$ cat config.mk
export PLATFORM = asap7
export DESIGN_NAME = psec6_readout_seq
export DESIGN_NICKNAME = d
export VERILOG_FILES = /design/src/rtl/psec6_readout_seq.sv
export SDC_FILE = /design/constraint.sdc
export NUM_CORES = 1
export LEC_CHECK = 0
export BUFFER_PORTS_ARGS = -buffer_cell BUFx2_ASAP7_75t_R
export CAP_MARGIN = 20
export CORE_AREA = 0.5 0.5 8.4 8.6
export CORNER = WC
export DETAILED_ROUTE_END_ITERATION = 8
export DIE_AREA = 0 0 8.9 9.1
export PLACE_DENSITY = 0.91
export SLEW_MARGIN = 20
export SYNTH_ARGS = -nofsm -noshare
export SYNTH_HDL_FRONTEND = slang
export SYNTH_SLANG_ARGS = --single-unit
$ cat constraint.sdc
# times in ps, capacitances in fF
create_clock -name spi_clk -period 1280 [get_ports spi_clk]
set_input_delay 64 -clock spi_clk [delete_from_list [all_inputs] [get_ports spi_clk]]
set_output_delay 64 -clock spi_clk [all_outputs]
set_load 5 [all_outputs]
$ cat src/rtl/psec6_readout_seq.sv
// psec6_readout_seq: walks enabled channels/counter selects, settles the mux,
// captures each counter word and shifts it out MSB first. Option: PSEC6_RO_PARITY_EN.
module psec6_readout_seq #(
    parameter int NUM_CH     = 8,
    parameter int NUM_SEL    = 5,
    parameter int DATA_W     = 12,
    parameter int SETTLE_CYC = 2
) (
    input  logic              spi_clk,
    input  logic              rstn,
    input  logic              inst_readout,
    input  logic              inst_rst,
    input  logic [NUM_CH-1:0] ch_mask,
    input  logic [DATA_W-1:0] ch_data,
    output logic [2:0]        ch_sel,
    output logic [2:0]        cnt_sel,
    output logic              ro_data,
    output logic              ro_valid,
    output logic              ro_frame,
    output logic              busy,
    output logic              ro_done
);

    localparam int IDX_W = $clog2(NUM_CH + 1);
    localparam int CYC_W = $clog2(DATA_W + SETTLE_CYC + 1);

    typedef enum logic [2:0] {
        S_IDLE, S_SCAN, S_SETTLE, S_SHIFT, S_PARITY, S_DONE
    } state_t;

    state_t              state_q, state_d;
    logic                prev_q;
    logic [NUM_CH-1:0]   mask_q;
    logic [IDX_W-1:0]    idx_q;
    logic [2:0]          sel_q;
    logic [2:0]          ch_sel_q, cnt_sel_q;
    logic [CYC_W-1:0]    cyc_q;
    logic [DATA_W-1:0]   shreg_q;
`ifdef PSEC6_RO_PARITY_EN
    logic                par_q;
`endif

    logic                rise;
    logic                hit;
    logic [2:0]          hit_ch;
    logic                settle_last;
    logic                shift_last;

    assign rise        = inst_readout & ~prev_q;
    assign settle_last = (cyc_q == CYC_W'(SETTLE_CYC - 1));
    assign shift_last  = (cyc_q == CYC_W'(DATA_W - 1));

    // Lowest enabled channel at or above the current scan index
    always_comb begin
        hit    = 1'b0;
        hit_ch = '0;
        for (int i = NUM_CH - 1; i >= 0; i--) begin
            if (mask_q[i] && (IDX_W'(i) >= idx_q)) begin
                hit    = 1'b1;
                hit_ch = 3'(i);
            end
        end
    end

    // State register
    always_ff @(posedge spi_clk or negedge rstn) begin
        if (!rstn) state_q <= S_IDLE;
        else       state_q <= state_d;
    end

    // Next-state logic; the reset instruction overrides everything
    always_comb begin
        state_d = state_q;
        unique case (state_q)
            S_IDLE:   if (rise) state_d = S_SCAN;
            S_SCAN:   state_d = hit ? S_SETTLE : S_DONE;
            S_SETTLE: if (settle_last) state_d = S_SHIFT;
`ifdef PSEC6_RO_PARITY_EN
            S_SHIFT:  if (shift_last) state_d = S_PARITY;
            S_PARITY: state_d = S_SCAN;
`else
            S_SHIFT:  if (shift_last) state_d = S_SCAN;
`endif
            S_DONE:   state_d = S_IDLE;
            default:  state_d = S_IDLE;
        endcase
        if (inst_rst) state_d = S_IDLE;
    end

    // Datapath: edge detect, mask latch, scan index, selects, shift register
    always_ff @(posedge spi_clk or negedge rstn) begin
        if (!rstn) begin
            prev_q    <= 1'b0;
            mask_q    <= '0;
            idx_q     <= '0;
            sel_q     <= '0;
            ch_sel_q  <= '0;
            cnt_sel_q <= '0;
            cyc_q     <= '0;
            shreg_q   <= '0;
`ifdef PSEC6_RO_PARITY_EN
            par_q     <= 1'b0;
`endif
        end else begin
            prev_q <= inst_readout;
            if (inst_rst) begin
                idx_q     <= '0;
                sel_q     <= '0;
                ch_sel_q  <= '0;
                cnt_sel_q <= '0;
                cyc_q     <= '0;
            end else begin
                unique case (state_q)
                    S_IDLE: begin
                        if (rise) begin
                            mask_q <= ch_mask;
                            idx_q  <= '0;
                            sel_q  <= '0;
                        end
                    end
                    S_SCAN: begin
                        cyc_q <= '0;
                        if (hit) begin
                            ch_sel_q  <= hit_ch;
                            cnt_sel_q <= sel_q;
                            idx_q     <= IDX_W'(hit_ch);
                        end
                    end
                    S_SETTLE: begin
                        if (settle_last) begin
                            cyc_q   <= '0;
                            shreg_q <= ch_data;
`ifdef PSEC6_RO_PARITY_EN
                            par_q   <= ^ch_data;
`endif
                        end else begin
                            cyc_q <= cyc_q + 1'b1;
                        end
                    end
                    S_SHIFT: begin
                        shreg_q <= {shreg_q[DATA_W-2:0], 1'b0};
                        if (shift_last) begin
                            cyc_q <= '0;
                            if (sel_q == 3'(NUM_SEL - 1)) begin
                                sel_q <= '0;
                                idx_q <= idx_q + 1'b1;
                            end else begin
                                sel_q <= sel_q + 1'b1;
                            end
                        end else begin
                            cyc_q <= cyc_q + 1'b1;
                        end
                    end
                    default: ;
                endcase
            end
        end
    end

    // Outputs decoded from the current state
    always_comb begin
        ch_sel   = ch_sel_q;
        cnt_sel  = cnt_sel_q;
        busy     = (state_q != S_IDLE);
        ro_done  = (state_q == S_DONE);
        ro_valid = 1'b0;
        ro_frame = 1'b0;
        ro_data  = 1'b0;
        if (state_q == S_SHIFT) begin
            ro_valid = 1'b1;
            ro_frame = (cyc_q == '0);
            ro_data  = shreg_q[DATA_W-1];
        end
`ifdef PSEC6_RO_PARITY_EN
        if (state_q == S_PARITY) begin
            ro_valid = 1'b1;
            ro_data  = par_q;
        end
`endif
    end

endmodule

$ cat asap7_excerpts/config.mk
# From asap7/config.mk (excerpt)
# A value set with ?= is a default, which the design's own settings replace.
export DONT_USE_CELLS          = *x1p*_ASAP7* *xp*_ASAP7*
export DONT_USE_CELLS          += SDF* ICG*
export IO_PLACER_H             ?= M4
export IO_PLACER_V             ?= M5
export MIN_ROUTING_LAYER       ?= M2
export MIN_CLK_ROUTING_LAYER   ?= M4
export MAX_ROUTING_LAYER       ?= M7
$ cat asap7_excerpts/tech.lef
# From asap7/lef/asap7_tech_1x_201209.lef (excerpt)
LAYER M2
  TYPE ROUTING ;
  DIRECTION HORIZONTAL ;
  WIDTH 0.018 ;
  PITCH 0.045 0.036 ;
END M2
LAYER M3
  TYPE ROUTING ;
  DIRECTION VERTICAL ;
  PITCH 0.036 ;
  WIDTH 0.018 ;
END M3
LAYER M4
  TYPE ROUTING ;
  DIRECTION HORIZONTAL ;
  PITCH 0.048 ;
  WIDTH 0.024 ;
END M4
LAYER M5
  TYPE ROUTING ;
  DIRECTION VERTICAL ;
  PITCH 0.048 ;
  WIDTH 0.024 ;
END M5
LAYER M6
  TYPE ROUTING ;
  DIRECTION HORIZONTAL ;
  PITCH 0.064 ;
  WIDTH 0.032 ;
END M6
LAYER M7
  TYPE ROUTING ;
  DIRECTION VERTICAL ;
  PITCH 0.064 ;
  WIDTH 0.032 ;
  TYPE ROUTING ;
  DIRECTION VERTICAL ;
END M7
# From asap7/lef/asap7sc7p5t_28_R_1x_220121a.lef (excerpt)
SITE asap7sc7p5t
  CLASS CORE ;
  SIZE 0.054 BY 0.270 ;
END asap7sc7p5t
$ cat asap7_excerpts/setRC.tcl
# From asap7/setRC.tcl (excerpt)
# kohm/um and fF/um, for estimates until the routed wires are extracted.
set_layer_rc -layer M2 -resistance 4.62311E-02 -capacitance 1.84542E-01
set_layer_rc -layer M3 -resistance 3.63251E-02 -capacitance 1.53955E-01
set_layer_rc -layer M4 -resistance 2.03083E-02 -capacitance 1.89434E-01
set_layer_rc -layer M5 -resistance 1.93005E-02 -capacitance 1.71593E-01
set_layer_rc -layer M6 -resistance 1.18619E-02 -capacitance 1.76146E-01
set_layer_rc -layer M7 -resistance 1.25311E-02 -capacitance 1.47030E-01
set_wire_rc -signal -resistance 3.23151E-02 -capacitance 1.73323E-01
set_wire_rc -clock -resistance 5.13971E-02 -capacitance 1.44549E-01
$ cat asap7_excerpts/cells.lib
/* An excerpt, not the whole library; the values are those that the flow read. It holds, for a
   selection of cell families, the type with the most instances after synthesis of run 1. Some cells
   of the worst setup path after layout of run 1 are included. Delay tables are given for some arcs
   of that path, cut to the rows and columns near its slews and loads. Further tables are examples,
   with their first few index points only. Units and nominal conditions, the same in each file, are
   given once. Everything else is left out. */
/* asap7/lib/NLDM/asap7sc7p5t_INVBUF_RVT_SS_nldm_220122.lib.gz */
library (asap7sc7p5t_INVBUF_RVT_SS_nldm_211120) {
  delay_model : table_lookup;
  capacitive_load_unit (1,ff);
  leakage_power_unit : "1pW";
  time_unit : "1ps";
  voltage_unit : "1V";
  nom_temperature : 100;
  nom_voltage : 0.63;
  operating_conditions (PVT_0P63V_100C) {
    process : 1;
    temperature : 100;
    voltage : 0.63;
  }
  lu_table_template (delay_template_7x7_x1) {
    variable_1 : input_net_transition;
    variable_2 : total_output_net_capacitance;
  }
  cell (BUFx2_ASAP7_75t_R) {
    area : 0.0729;
    pin (Y) {
      direction : output;
      function : "A";
      max_capacitance : 92.16;
      timing () {
        related_pin : "A";
        timing_sense : positive_unate;
        timing_type : combinational;
        cell_fall (delay_template_7x7_x1) {
          index_1 ("10, 20, 40");
          index_2 ("5.76, 11.52, 23.04");
          values ( \
            "41.8852, 56.3616, 84.4575", \
            "45.5072, 60.0092, 88.1342", \
            "52.5143, 66.8659, 94.9252" \
          );
        }
      }
    }
    pin (A) {
      direction : input;
      capacitance : 0.5065;
    }
  }
  cell (INVx1_ASAP7_75t_R) {
    area : 0.04374;
    leakage_power () {
      value : 707.158;
    }
    pin (Y) {
      direction : output;
      function : "!A";
      max_capacitance : 46.08;
    }
    pin (A) {
      direction : input;
      capacitance : 0.578766;
    }
  }
  cell (INVx4_ASAP7_75t_R) {
    area : 0.08748;
    pin (Y) {
      direction : output;
      function : "!A";
      max_capacitance : 184.32;
      timing () {
        related_pin : "A";
        timing_sense : negative_unate;
        timing_type : combinational;
        cell_fall (delay_template_7x7_x1) {
          index_1 ("80, 160");
          index_2 ("2.88, 5.76");
          values ( \
            "23.169, 31.2518", \
            "31.1597, 42.3885" \
          );
        }
      }
    }
    pin (A) {
      direction : input;
      capacitance : 2.17094;
    }
  }
}
/* asap7/lib/NLDM/asap7sc7p5t_SEQ_RVT_SS_nldm_220123.lib */
library (asap7sc7p5t_SEQ_RVT_SS_nldm_220123) {
  lu_table_template (delay_template_7x7) {
    variable_1 : input_net_transition;
    variable_2 : total_output_net_capacitance;
  }
  power_lut_template (passive_power_template_7x1) {
    variable_1 : input_transition_time;
  }
  cell (DFFASRHQNx1_ASAP7_75t_R) {
    area : 0.37908;
    leakage_power () {
      value : 4004.39;
    }
    pin (QN) {
      direction : output;
      function : "IQN";
      max_capacitance : 46.08;
      timing () {
        related_pin : "CLK";
        timing_sense : non_unate;
        timing_type : rising_edge;
        cell_rise (delay_template_7x7) {
          index_1 ("20, 40, 80");
          index_2 ("5.76, 11.52");
          values ( \
            "124.919, 163.711", \
            "131.846, 170.7", \
            "142.748, 181.592" \
          );
        }
      }
    }
    pin (CLK) {
      direction : input;
      capacitance : 0.433982;
      internal_power () {
        when : "(!D * !RESETN * !SETN * !QN)";
        rise_power (passive_power_template_7x1) {
          index_1 ("5, 10, 20");
          values ( \
            "0.212268, 0.210696, 0.208206" \
          );
        }
      }
    }
    pin (D) {
      direction : input;
      capacitance : 0.527811;
    }
    pin (RESETN) {
      direction : input;
      capacitance : 0.704025;
    }
    pin (SETN) {
      direction : input;
      capacitance : 1.02641;
    }
    ff (IQN,IQNN) {
      clear : "!SETN";
      clocked_on : "CLK";
      next_state : "!D";
      preset : "!RESETN";
    }
  }
}
/* asap7/lib/NLDM/asap7sc7p5t_SIMPLE_RVT_SS_nldm_211120.lib.gz */
library (asap7sc7p5t_SIMPLE_RVT_SS_nldm_211120) {
  lu_table_template (delay_template_7x7_x1) {
    variable_1 : input_net_transition;
    variable_2 : total_output_net_capacitance;
  }
  power_lut_template (power_template_7x7_x1) {
    variable_1 : input_transition_time;
    variable_2 : total_output_net_capacitance;
  }
  cell (AND5x1_ASAP7_75t_R) {
    area : 0.11664;
    pin (Y) {
      direction : output;
      function : "(A * B * C * D * E)";
      max_capacitance : 368.64;
      timing () {
        related_pin : "E";
        timing_sense : positive_unate;
        timing_type : combinational;
        cell_rise (delay_template_7x7_x1) {
          index_1 ("40, 80");
          index_2 ("5.76, 11.52");
          values ( \
            "98.1136, 135.908", \
            "103.575, 141.381" \
          );
        }
      }
    }
    pin (A) {
      direction : input;
      capacitance : 0.481024;
    }
    pin (B) {
      direction : input;
      capacitance : 0.433086;
    }
    pin (C) {
      direction : input;
      capacitance : 0.431762;
    }
    pin (D) {
      direction : input;
      capacitance : 0.431474;
    }
    pin (E) {
      direction : input;
      capacitance : 0.469494;
    }
  }
  cell (NAND2x1_ASAP7_75t_R) {
    area : 0.08748;
    leakage_power () {
      value : 1019.9;
    }
    pin (Y) {
      direction : output;
      function : "(!A) + (!B)";
      max_capacitance : 46.08;
      internal_power () {
        related_pin : "B";
        rise_power (power_template_7x7_x1) {
          index_1 ("5, 10");
          index_2 ("0.72, 1.44");
          values ( \
            "0.154834, 0.159677", \
            "0.148475, 0.154539" \
          );
        }
      }
    }
    pin (A) {
      direction : input;
      capacitance : 0.924899;
    }
    pin (B) {
      direction : input;
      capacitance : 0.924444;
    }
  }
  cell (OR3x1_ASAP7_75t_R) {
    area : 0.08748;
    pin (Y) {
      direction : output;
      function : "(A) + (B) + (C)";
      max_capacitance : 46.08;
      timing () {
        related_pin : "C";
        timing_sense : positive_unate;
        timing_type : combinational;
        cell_fall (delay_template_7x7_x1) {
          index_1 ("40, 80, 160");
          index_2 ("0.72, 1.44");
          values ( \
            "49.9615, 55.4759", \
            "55.8616, 61.5917", \
            "63.9555, 70.0792" \
          );
        }
      }
    }
    pin (A) {
      direction : input;
      capacitance : 0.549179;
    }
    pin (B) {
      direction : input;
      capacitance : 0.510903;
    }
    pin (C) {
      direction : input;
      capacitance : 0.511424;
    }
  }
}
# Use of the excerpt's cells after synthesis of run 1
[synth_cells_by_type] cell_type="DFFASRHQNx1" n=41 total_area_um2=15.542
[synth_cells_by_type] cell_type="INVx1" n=27 total_area_um2=1.181
[synth_cells_by_type] cell_type="NAND2x1" n=22 total_area_um2=1.925
[synth_cells_by_type] cell_type="BUFx2" n=9 total_area_um2=0.656
[synth_cells_by_type] cell_type="OR3x1" n=5 total_area_um2=0.437
[synth_cells_by_type] cell_type="INVx4" n=2 total_area_um2=0.175
[synth_cells_by_type] cell_type="AND5x1" n=1 total_area_um2=0.117
[synth_cells_by_type] cell_type="other types (29)" n=148 total_area_um2=15.805
[synth_cells_by_type] cell_type="all cells" n=255 total_area_um2=35.838

# Worst setup path after layout of run 1, arc by arc
# With extracted wires. A load is pins plus wire; the timer also models wire resistance, so a delay can differ from the table's value at that load.
[layout_launch] path_type="flip-flop to output port" launch_clock_arrival_ps=80.1
[layout_arcs] cell_type="DFFASRHQNx1" pins="CLK -> QN" edges="rise -> rise" wire_delay_in_ps=0.0 input_transition_ps=56.4 fanout=7 output_load_fF=6.96 cell_delay_ps=144.2
[layout_arcs] cell_type="INVx4" pins="A -> Y" edges="rise -> fall" wire_delay_in_ps=0.4 input_transition_ps=120.3 fanout=7 output_load_fF=4.92 cell_delay_ps=33.7
[layout_arcs] cell_type="OR3x1" pins="C -> Y" edges="fall -> fall" wire_delay_in_ps=0.8 input_transition_ps=40.1 fanout=1 output_load_fF=0.56 cell_delay_ps=48.8
[layout_arcs] cell_type="BUFx2" pins="A -> Y" edges="fall -> fall" wire_delay_in_ps=0.0 input_transition_ps=19.9 fanout=26 output_load_fF=21.30 cell_delay_ps=81.9
[layout_arcs] cell_type="INVx2" pins="A -> Y" edges="fall -> rise" wire_delay_in_ps=0.7 input_transition_ps=121.2 fanout=3 output_load_fF=1.97 cell_delay_ps=33.3
[layout_arcs] cell_type="AND5x1" pins="E -> Y" edges="rise -> rise" wire_delay_in_ps=0.2 input_transition_ps=43.1 fanout=1 output_load_fF=0.67 cell_delay_ps=65.1
[layout_arcs] cell_type="BUFx2" pins="A -> Y" edges="rise -> rise" wire_delay_in_ps=0.1 input_transition_ps=25.9 fanout=1 output_load_fF=5.14 cell_delay_ps=44.6
[layout_path_end] arrival_ps=534.3 t_required_ps=1216.0 slack_ps=681.7

==> out/metrics.csv, run 1 <==
stage,metric,value,unit
setup_path,WP data required,1216,ps
sta,Final Max Slew Viols,0,
cts,CTS H-Tree Depth,2,
power,switching share of power,40.1,%
floorplanning,Die Ht,9.10,um
detailed_routing,M3 wire length,304,um
detailed_routing,total wire length,602,um
detailed_routing,TritonRoute pass-1 iters,2,
sta,Final Critical Period,598,ps
setup_path,Crit Path Class,flop to output pin,
floorplanning,Total Die Area,81.0,um2
power,PnR Total Power,126,uW
setup_path,slowest CP cell,DFFASRHQNx1,
setup_path,Worst path max stage delay,144,ps
sta,Clock Skews,8.34,ps
power,Flop pwr share,39.2,%
cts,Clock Latency Late Sink,81,ps
finish,Finished Layout Cells,384,
cts,Post CTS Setup Buffer Count,0,
cts,clock tree sinks,41,
global_route,first-pass GRT wire length,1020,um
power,Peak VDD IR,0.833,mV
detailed_routing,DR WL/cell,1.57,um
global_route,Total GRT Usage,9.98,%
floorplanning,Core ar.,61.3,um2
detailed_routing,via/cell ratio,6.83,
yosys,synthesized flop and latch total,41,
global_route,vias in the first global route,2338,
finish,Area Overhead vs Synth,16.1,%
floorplanning,I/O pins,35,
finish,design area,41.6,um2
yosys,"Avg Cell Area, Syn",0.141,um2
floorplanning,Initial Util,58.5,%
sta,worst hold slack,6.16,ps
sta,final worst slack,682,ps
yosys,register area share after synthesis,43.4,%
finish,Seq. cell area,15.5,um2
power,Leakage,406,nW
setup_path,Startpoint Class,flop,
placement,detailed placement HPWL,456,um
placement,Placed Cells,372,
cts,Worst-path clk slew,57,ps
detailed_routing,drt drc,0,
detailed_routing,WL M2,217,um
sta,Worst-Margin Slew,188,ps
run_status,status,"finished, final reports clean",
setup_path,flop2flop setup slack,754,ps
power,Combinational Power Share,45.7,%
placement,number of port buffers,34,
cts,clock root cell,BUFx2,
detailed_routing,M4 wire length,65,um
sta,endpoints failing setup,0,
sta,unrepaired setup endpoints after global routing,false,
placement,DP Worst Slack,766,ps
power,Pwr Density,3030,nW/um2
finish,post-layout net count,349,
finish,"most common cell after layout, fill and taps aside",BUFx2,
yosys,Cells after Synth,255,
finish,most frequent cells in the layout,"BUFx2, DFFASRHQNx1, TIEHIx1",
sta,upper clock frequency limit,1670,MHz
detailed_routing,1st-iter DRT viols,72,
placement,dpl cell area,40.4,um2
finish,final core occ,67.9,%
detailed_routing,top routing layer in use,M5,
detailed_routing,antenna-violating nets left,0,
yosys,Synth cell types,36,
cts,cts bufs inserted,5,
placement,final RePlAce weighted congestion,0.530,
setup_path,CP Data Arrival Time,534,ps
global_route,total grt overflow,0,
power,switching pwr,50.5,uW
global_route,largest net degree at the start of global routing,27,
setup_path,CP most frequent cell,BUFx2,
finish,Antenna Cells,0,
sta,final hold vios,0,
finish,share of layout cells above drive strength 1,30.4,%
setup_path,worst path cell trace,"INVx4, OR3x1, BUFx2, INVx2, AND5x1, BUFx2",
sta,final period utilization,46.7,%
power,Int Power,75.1,uW
sta,max_slew headroom,41.2,%
finish,FILL cells,325,
floorplanning,Rows,29,
yosys,Yosys warning total,1,
floorplanning,Die W,8.90,um
yosys,Mapped Area,35.8,um2
setup_path,crit end category,output pin,
setup_path,crit path max fanout,26,
hold_path,HP Class,input port to flop,
run,max_cap viols,0,
detailed_routing,total number of vias,2624,
cts,CTS tree,done,
power,Clock power frac,15.1,%
sta,setup TNS,0,ps
cts,clk buf depth,2,
finish,area of the multi-input gates,17.2,um2
==> worst paths after layout <==
path                       cells after the start       start    endpoint
max reg2reg                                    8  state_q[2]    sel_q[1]
min in group asynchronous                      2        rstn    cyc_q[0]
max                                            6  state_q[2]    ro_frame
min                                            2  ch_mask[7]   mask_q[7]
max in group asynchronous                      3        rstn    idx_q[3]
min reg2reg                                    1  shreg_q[1]  shreg_q[1]
==> final cells by class <==
class	instances	share of cell area (%)
sequential	41	37.4
multi-input combinational	164	41.4
tap	58	4.06
tie	41	4.31
clock buffer	8	2.21
timing repair buffer	40	7.01
inverter	32	3.68
==> sequential cells by signal (all words and copies together), names as in the netlist <==
| signal | flops |
|---|---|
| prev_q | 1 |
| shreg_q | 12 |
| cyc_q | 4 |
| state_q | 3 |
| mask_q | 8 |
| cnt_sel | 3 |
| idx_q | 4 |
| ch_sel | 3 |
| sel_q | 3 |
==> worst max-delay path, delay by kind of cell (launching register included) <==
| family | cells | cell delay [ps] |
|---|---|---|
| buf+inv | 4 | 194 |
| flops | 1 | 144 |
| simple gates | 2 | 114 |
==> what timing repair did <==
item,CTS,global route
hold buffers,2,2
endpoints found under the hold margin,17,2
gates resized for setup,0,0
==> cells in the mapped netlist (all sizes together) <==
library cell | n | area [um2]
TIEHI | 1 | 0.0437
DFFASRHQN | 41 | 15.5
NAND3 | 1 | 0.160
AND5 | 1 | 0.117
AO21 | 18 | 1.59
OR3 | 5 | 0.437
AND2 | 12 | 1.05
OAI22 | 6 | 0.875
NAND2 | 22 | 1.92
OA21 | 11 | 1.12
AO32 | 7 | 0.816
INV | 32 | 1.53
OR4 | 7 | 0.714
AO221 | 1 | 0.146
OA211 | 14 | 1.63
OA22 | 2 | 0.292
NOR3 | 1 | 0.160
AOI21 | 13 | 1.52
AO22 | 2 | 0.277
OA33 | 1 | 0.146
BUF | 17 | 1.50
AOI22 | 3 | 0.437
AND3 | 8 | 0.816
OR5 | 1 | 0.117
OR2 | 3 | 0.262
AND4 | 9 | 0.919
OAI21 | 10 | 1.17
NOR2 | 6 | 0.525
==> power groups by stage <==
stage | Sequential (mW) | Clock [mW] | Combinational (mW)
global route | 0.0502 | 0.0201 | 0.0605
CTS | 0.0493 | 0.0191 | 0.0574
floorplan | 0.0463 | 0 | 0.0552
global placement | 0.0499 | 0 | 0.0565
finish | 0.0494 | 0.0190 | 0.0576
detailed placement | 0.0502 | 0 | 0.0571
==> kinds of logic (layout without fill, tap and decap cells) <==
family,after synthesis,count (layout),synth area share (%)
compound gates,88,88,27.9
simple gates,76,76,20.1
buf+inv,49,80,8.46
flops,41,41,43.4
other cells,1,41,0.122
==> per-layer routing <==
| metal | vias up | global-route usage (%) |
|---|---|---|
| M3 | 181 | 19.2 |
| M4 | 22 | 2.42 |
| M1 | 1000 | - |
| M6 | 0 | 0 |
| M2 | 1421 | 24.4 |
| M5 | 0 | 2.93 |
| M7 | - | 0 |
Power figures use the tool's default switching activity.
==> run 2, diff against run 1 <==
- CORE_AREA: 0.5 0.5 8.4 8.6 -> 0.5 0.5 8.5 8.7
- DIE_AREA: 0 0 8.9 9.1 -> 0 0 9 9.2
- PLACE_DENSITY: 0.91 -> 0.9
- clock period: 1280 -> 600 ps (I/O delays scaled with it)
==> out/metrics.csv, run 2 (synthesis results as in run 1) <==
stage,metric,value,unit,change
placement,dpl cell area,40.5,um2,+0.14%
floorplanning,Die Ht,9.20,um,+1.1%
finish,"most common cell after layout, fill and taps aside",BUFx2,,
detailed_routing,drt drc,0,,unchanged
finish,most frequent cells in the layout,"BUFx2, DFFASRHQNx1, TIEHIx1",,
power,PnR Total Power,264,uW,+110%
floorplanning,Core ar.,64.3,um2,+4.9%
finish,final core occ,67.6,%,-0.30 points
finish,design area,43.4,um2,+4.4%
power,Pwr Density,6070,nW/um2,+100%
finish,biggest regs,"shreg_q (12), mask_q (8)",,
global_route,vias in the first global route,2518,,+7.7%
finish,max FFs per register,12,,unchanged
power,Peak VDD IR,1.74,mV,+110%
setup_path,Crit Path Class,flop to output pin,,
detailed_routing,TritonRoute pass-1 iters,4,,+2
floorplanning,Die W,9,um,+1.1%
setup_path,WP data required,570,ps,-646 ps
setup_path,R2R Path End,idx_q[1],,
sta,Clock Skews,10.1,ps,+1.77 ps
setup_path,Startpoint Class,flop,,
finish,share of layout cells above drive strength 1,35.3,%,+5.0 points
setup_path,crit end category,output pin,,
placement,detailed placement HPWL,461,um,+1.1%
finish,Antenna Cells,0,,unchanged
floorplanning,I/O pins,35,,unchanged
finish,Area Overhead vs Synth,21.2,%,
sta,endpoints failing setup,0,,unchanged
cts,clock tree sinks,41,,unchanged
global_route,largest net degree at the start of global routing,27,,unchanged
floorplanning,Rows,30,,+3.4%
setup_path,crit path max fanout,25,,-3.8%
cts,CTS H-Tree Depth,2,,unchanged
setup_path,reg2reg path depth,6,,-2
detailed_routing,M3 wire length,340,um,+12%
run_status,status,"finished, final reports clean",,
detailed_routing,DR WL/cell,1.56,um,-0.21%
cts,clock root cell,BUFx2,,
detailed_routing,total wire length,643,um,+6.8%
global_route,first-pass GRT wire length,1090,um,+7.0%
cts,Worst-path clk slew,66,ps,+9 ps
sta,worst hold slack,8.14,ps,+1.98 ps
sta,final period utilization,87.7,%,
hold_path,HP Class,input port to flop,,
setup_path,flop2flop setup slack,92,ps,-662 ps
global_route,Total GRT Usage,10.2,%,+0.23 points
sta,Final Max Slew Viols,0,,unchanged
sta,upper clock frequency limit,1900,MHz,
detailed_routing,antenna-violating nets left,0,,unchanged
floorplanning,Total Die Area,82.8,um2,+2.2%
detailed_routing,M4 wire length,62,um,-4.6%
setup_path,RR Startpoint,idx_q[0],,
detailed_routing,WL M2,228,um,+5.1%
sta,unrepaired setup endpoints after global routing,false,,
cts,Post CTS Setup Buffer Count,0,,unchanged
hold_path,Worst Hold Path EP,mask_q[0],,
placement,number of port buffers,34,,unchanged
global_route,total grt overflow,0,,unchanged
setup_path,CP Data Arrival Time,496,ps,-38 ps
cts,clk buf depth,2,,unchanged
finish,Top reg by flops,shreg_q,,
detailed_routing,total number of vias,2745,,+4.6%
sta,max_slew headroom,40.1,%,-1.2 points
placement,final RePlAce weighted congestion,0.530,,about the same
cts,cts bufs inserted,5,,unchanged
detailed_routing,1st-iter DRT viols,132,,+83%
sta,final hold vios,0,,unchanged
cts,CTS resizes,0,,unchanged
floorplanning,Initial Util,55.7,%,-2.7 points
hold_path,hold_sp,ch_mask[0],,
finish,FILL cells,329,,+1.2%
sta,Final Critical Period,526,ps,
sta,setup TNS,0,ps,unchanged
detailed_routing,via/cell ratio,6.68,,-2.3%
run,max_cap viols,0,,unchanged
sta,Worst-Margin Slew,192,ps,+3.75 ps
cts,CTS tree,done,,
finish,post-layout net count,374,,+7.2%
hold_path,WHS Path Cells,4,,+2
power,Leakage,424,nW,+4.4%
cts,Clock Latency Late Sink,86,ps,+5 ps
## run 2: layer usage
| layer | track usage [%] | share of wire [%] | vias to the layer above |
|---|---|---|---|
| M1 | - | - | 1050 |
| M2 | 24.4 | 35 | 1508 |
| M3 | 20.9 | 53 | 165 |
| M4 | 2.46 | 9.6 | 22 |
| M5 | 2.29 | 1.9 | 0 |
| M6 | 0 | 0 | 0 |
| M7 | 0 | 0 | - |
## run 2: repair_timing
item                                    4_1_cts  5_1_grt
hold endpoints to repair                     36        0
endpoints found under the setup margin        0        0
hold buffers                                 29        0
## run 2: final cells by class
type	count	area, um2	share of cell area, %
Inverter	32	1.53	3.52
Tie cell	41	1.79	4.13
Multi-Input combinational cell	164	17.2	39.6
Sequential cell	41	15.5	35.8
Timing Repair Buffer	65	4.74	10.9
Tap cell	60	1.75	4.03
Clock inverter	3	0.510	1.17
Clock buffer	5	0.365	0.839
## run 2: worst max path at each step
stage	startpoint	endpoint	cells past startpoint
floorplan	state_q[2]	idx_q[1]	8
global placement	idx_q[2]	idx_q[1]	6
detailed placement	idx_q[2]	idx_q[1]	6
CTS	state_q[2]	ro_data	5
global route	state_q[2]	ro_data	5
finish	state_q[2]	ro_data	5
## run 2: critical path, stage by stage (launching register included)
cell         delay (ps)
DFFASRHQNx1         149
INVx4                35
OR3x1                41
BUFx2                94
NOR2x1               36
BUFx2                49
## run 2: per-stage QoR
step,setup WS (ps),instances
floorplan,131,295
global route,55.2,411
detailed placement,112,374
global placement,122,374
CTS,75.3,411
finish,73.6,411
## run 2: report_power, final
group | total (mW) | internal [mW] | leakage [nW] | switching [mW]
sequential | 0.105 | 0.0827 | 91.7 | 0.0223
combinational | 0.125 | 0.0582 | 323 | 0.0669
clock | 0.0331 | 0.00955 | 9.79 | 0.0235
==> run 3, diff against run 2 <==
- CTS_BUF_LIST: not set -> BUFx16f_ASAP7_75t_R
==> out/metrics.csv, run 3 (synthesis results as in run 1) <==
stage,metric,value,unit,change
setup_path,reg2reg path depth,6,,unchanged
finish,Antenna Cells,0,,unchanged
finish,FILL cells,332,,+0.91%
finish,Seq. cell area,15.5,um2,unchanged
finish,Finished Layout Cells,384,,-6.6%
placement,Placed Cells,374,,unchanged
sta,Worst-Margin Slew,189,ps,-2.41 ps
sta,final hold vios,0,,unchanged
global_route,first-pass GRT wire length,1060,um,-2.8%
sta,Final Critical Period,498,ps,-28.4 ps
setup_path,R2R Path End,idx_q[1],,
detailed_routing,DR WL/cell,1.63,um,+4.0%
global_route,total grt overflow,0,,unchanged
detailed_routing,TritonRoute pass-1 iters,4,,unchanged
finish,Top reg by flops,shreg_q,,
finish,most frequent cells in the layout,"DFFASRHQNx1, TIEHIx1, BUFx2",,
detailed_routing,total number of vias,2649,,-3.5%
sta,setup TNS,0,ps,unchanged
finish,biggest regs,"shreg_q (12), mask_q (8)",,
floorplanning,Die W,9,um,unchanged
hold_path,Worst Hold Path EP,prev_q,,
cts,Post CTS Setup Buffer Count,0,,unchanged
floorplanning,Core ar.,64.3,um2,unchanged
placement,final RePlAce weighted congestion,0.530,,unchanged
global_route,Total GRT Usage,9.85,%,-0.36 points
setup_path,crit end category,flop,,
sta,endpoints failing setup,0,,unchanged
global_route,vias in the first global route,2405,,-4.5%
cts,Worst-path clk slew,17,ps,-49 ps
detailed_routing,drt drc,0,,unchanged
cts,CTS resizes,0,,unchanged
hold_path,HP Class,input port to flop,,
placement,detailed placement HPWL,461,um,unchanged
setup_path,RR Startpoint,idx_q[0],,
hold_path,hold_sp,inst_readout,,
floorplanning,I/O pins,35,,unchanged
global_route,largest net degree at the start of global routing,27,,unchanged
sta,unrepaired setup endpoints after global routing,false,,
hold_path,WHS Path Cells,2,,-2
detailed_routing,total wire length,625,um,-2.8%
placement,number of port buffers,34,,unchanged
cts,clock tree sinks,41,,unchanged
setup_path,crit path max fanout,10,,-60%
cts,cts bufs inserted,5,,unchanged
run_status,status,"finished, final reports clean",,
cts,Clock Latency Late Sink,57,ps,-29 ps
floorplanning,Initial Util,55.7,%,unchanged
cts,clock root cell,BUFx16f,,
sta,upper clock frequency limit,2010,MHz,+5.7%
sta,Final Max Slew Viols,0,,unchanged
setup_path,CP Data Arrival Time,521,ps,+25 ps
cts,clk buf depth,2,,unchanged
setup_path,Crit Path Class,flop to flop,,
sta,final period utilization,83.0,%,-4.7 points
finish,area of the multi-input gates,17.2,um2,unchanged
floorplanning,Total Die Area,82.8,um2,unchanged
finish,Area Overhead vs Synth,19.2,%,
detailed_routing,1st-iter DRT viols,98,,-26%
cts,# hold bufs at CTS,2,,-93%
power,Leakage,429,nW,+1.2%
finish,share of layout cells above drive strength 1,29.9,%,-5.4 points
detailed_routing,via/cell ratio,6.90,,+3.3%
floorplanning,Rows,30,,unchanged
detailed_routing,antenna-violating nets left,0,,unchanged
run,max_cap viols,0,,unchanged
sta,Clock Skews,4.58,ps,-5.52 ps
power,Peak VDD IR,2.02,mV,+16%
finish,post-layout net count,347,,-7.2%
cts,CTS tree,done,,
setup_path,flop2flop setup slack,102,ps,+10 ps
setup_path,WP data required,623,ps,+53 ps
floorplanning,Die Ht,9.20,um,unchanged
setup_path,Startpoint Class,flop,,
cts,CTS H-Tree Depth,2,,unchanged
sta,max_slew headroom,40.8,%,+0.75 points
finish,max FFs per register,12,,unchanged
power,Pwr Density,7140,nW/um2,+18%
==> run 3: cell types whose count changed in the layout (fill, tap and decap cells not counted) <==
| cell | before | now |
|---|---|---|
| BUFx16f | 0 | 5 |
| BUFx2 | 70 | 38 |
==> run 3: how the worst max path moves through the flow <==
| stage | from | end | depth (start not counted) |
|---|---|---|---|
| finish | idx_q[0] | idx_q[1] | 6 |
| global route | idx_q[2] | idx_q[1] | 6 |
| CTS | idx_q[0] | idx_q[1] | 6 |
| detailed placement | idx_q[2] | idx_q[1] | 6 |
| global placement | idx_q[2] | idx_q[1] | 6 |
| floorplan | state_q[2] | idx_q[1] | 8 |
==> run 3: area by class of cell <==
type                            instances  share of cell area (%)
Multi-Input combinational cell        164                    40.3
Timing Repair Buffer                   38                    6.48
Clock inverter                          3                    1.19
Sequential cell                        41                    36.4
Inverter                               32                    3.58
Clock buffer                            5                    3.75
Tie cell                               41                    4.20
Tap cell                               60                    4.10
==> run 3: per-stage QoR <==
step / setup WS (ps) / area (um2) / hold WS [ps] / utilization, % / power, mW
after floorplan: 131 / 37.6 / 1.75 / - / 0.216
after global placement: 122 / 40.5 / 38.5 / 62.9 / 0.227
after global routing: 94.2 / 42.7 / 3.81 / 66.4 / 0.314
after detailed placement: 112 / 40.5 / 38.8 / 62.9 / 0.229
after CTS: 109 / 42.7 / 3.36 / 66.4 / 0.305
final: 102 / 42.7 / 4.00 / 66.4 / 0.305
==> run 3: metal layers <==
| layer | wire length [um] | track usage (%) | vias up |
|---|---|---|---|
| M3 | 320 | 19.6 | 165 |
| M6 | 0 | 0 | 0 |
| M1 | - | - | 996 |
| M2 | 233 | 24.2 | 1465 |
| M7 | 0 | 0 | - |
| M5 | 12 | 2.13 | 0 |
| M4 | 59 | 2.51 | 23 |
==> run 3: power breakdown <==
part           switching, mW  total, mW  internal, mW
clock network         0.0277     0.0752        0.0475
logic                 0.0667      0.124        0.0565
registers             0.0224      0.106        0.0836
==> run 3: worst max-delay path, stage by stage, from the launching register on <==
cell and delay [ps]:
DFFASRHQNx1 146, OR2x2 73, AO21x1 41, AO221x1 57, OA211x2 64, AND4x1 50, AO22x2 33
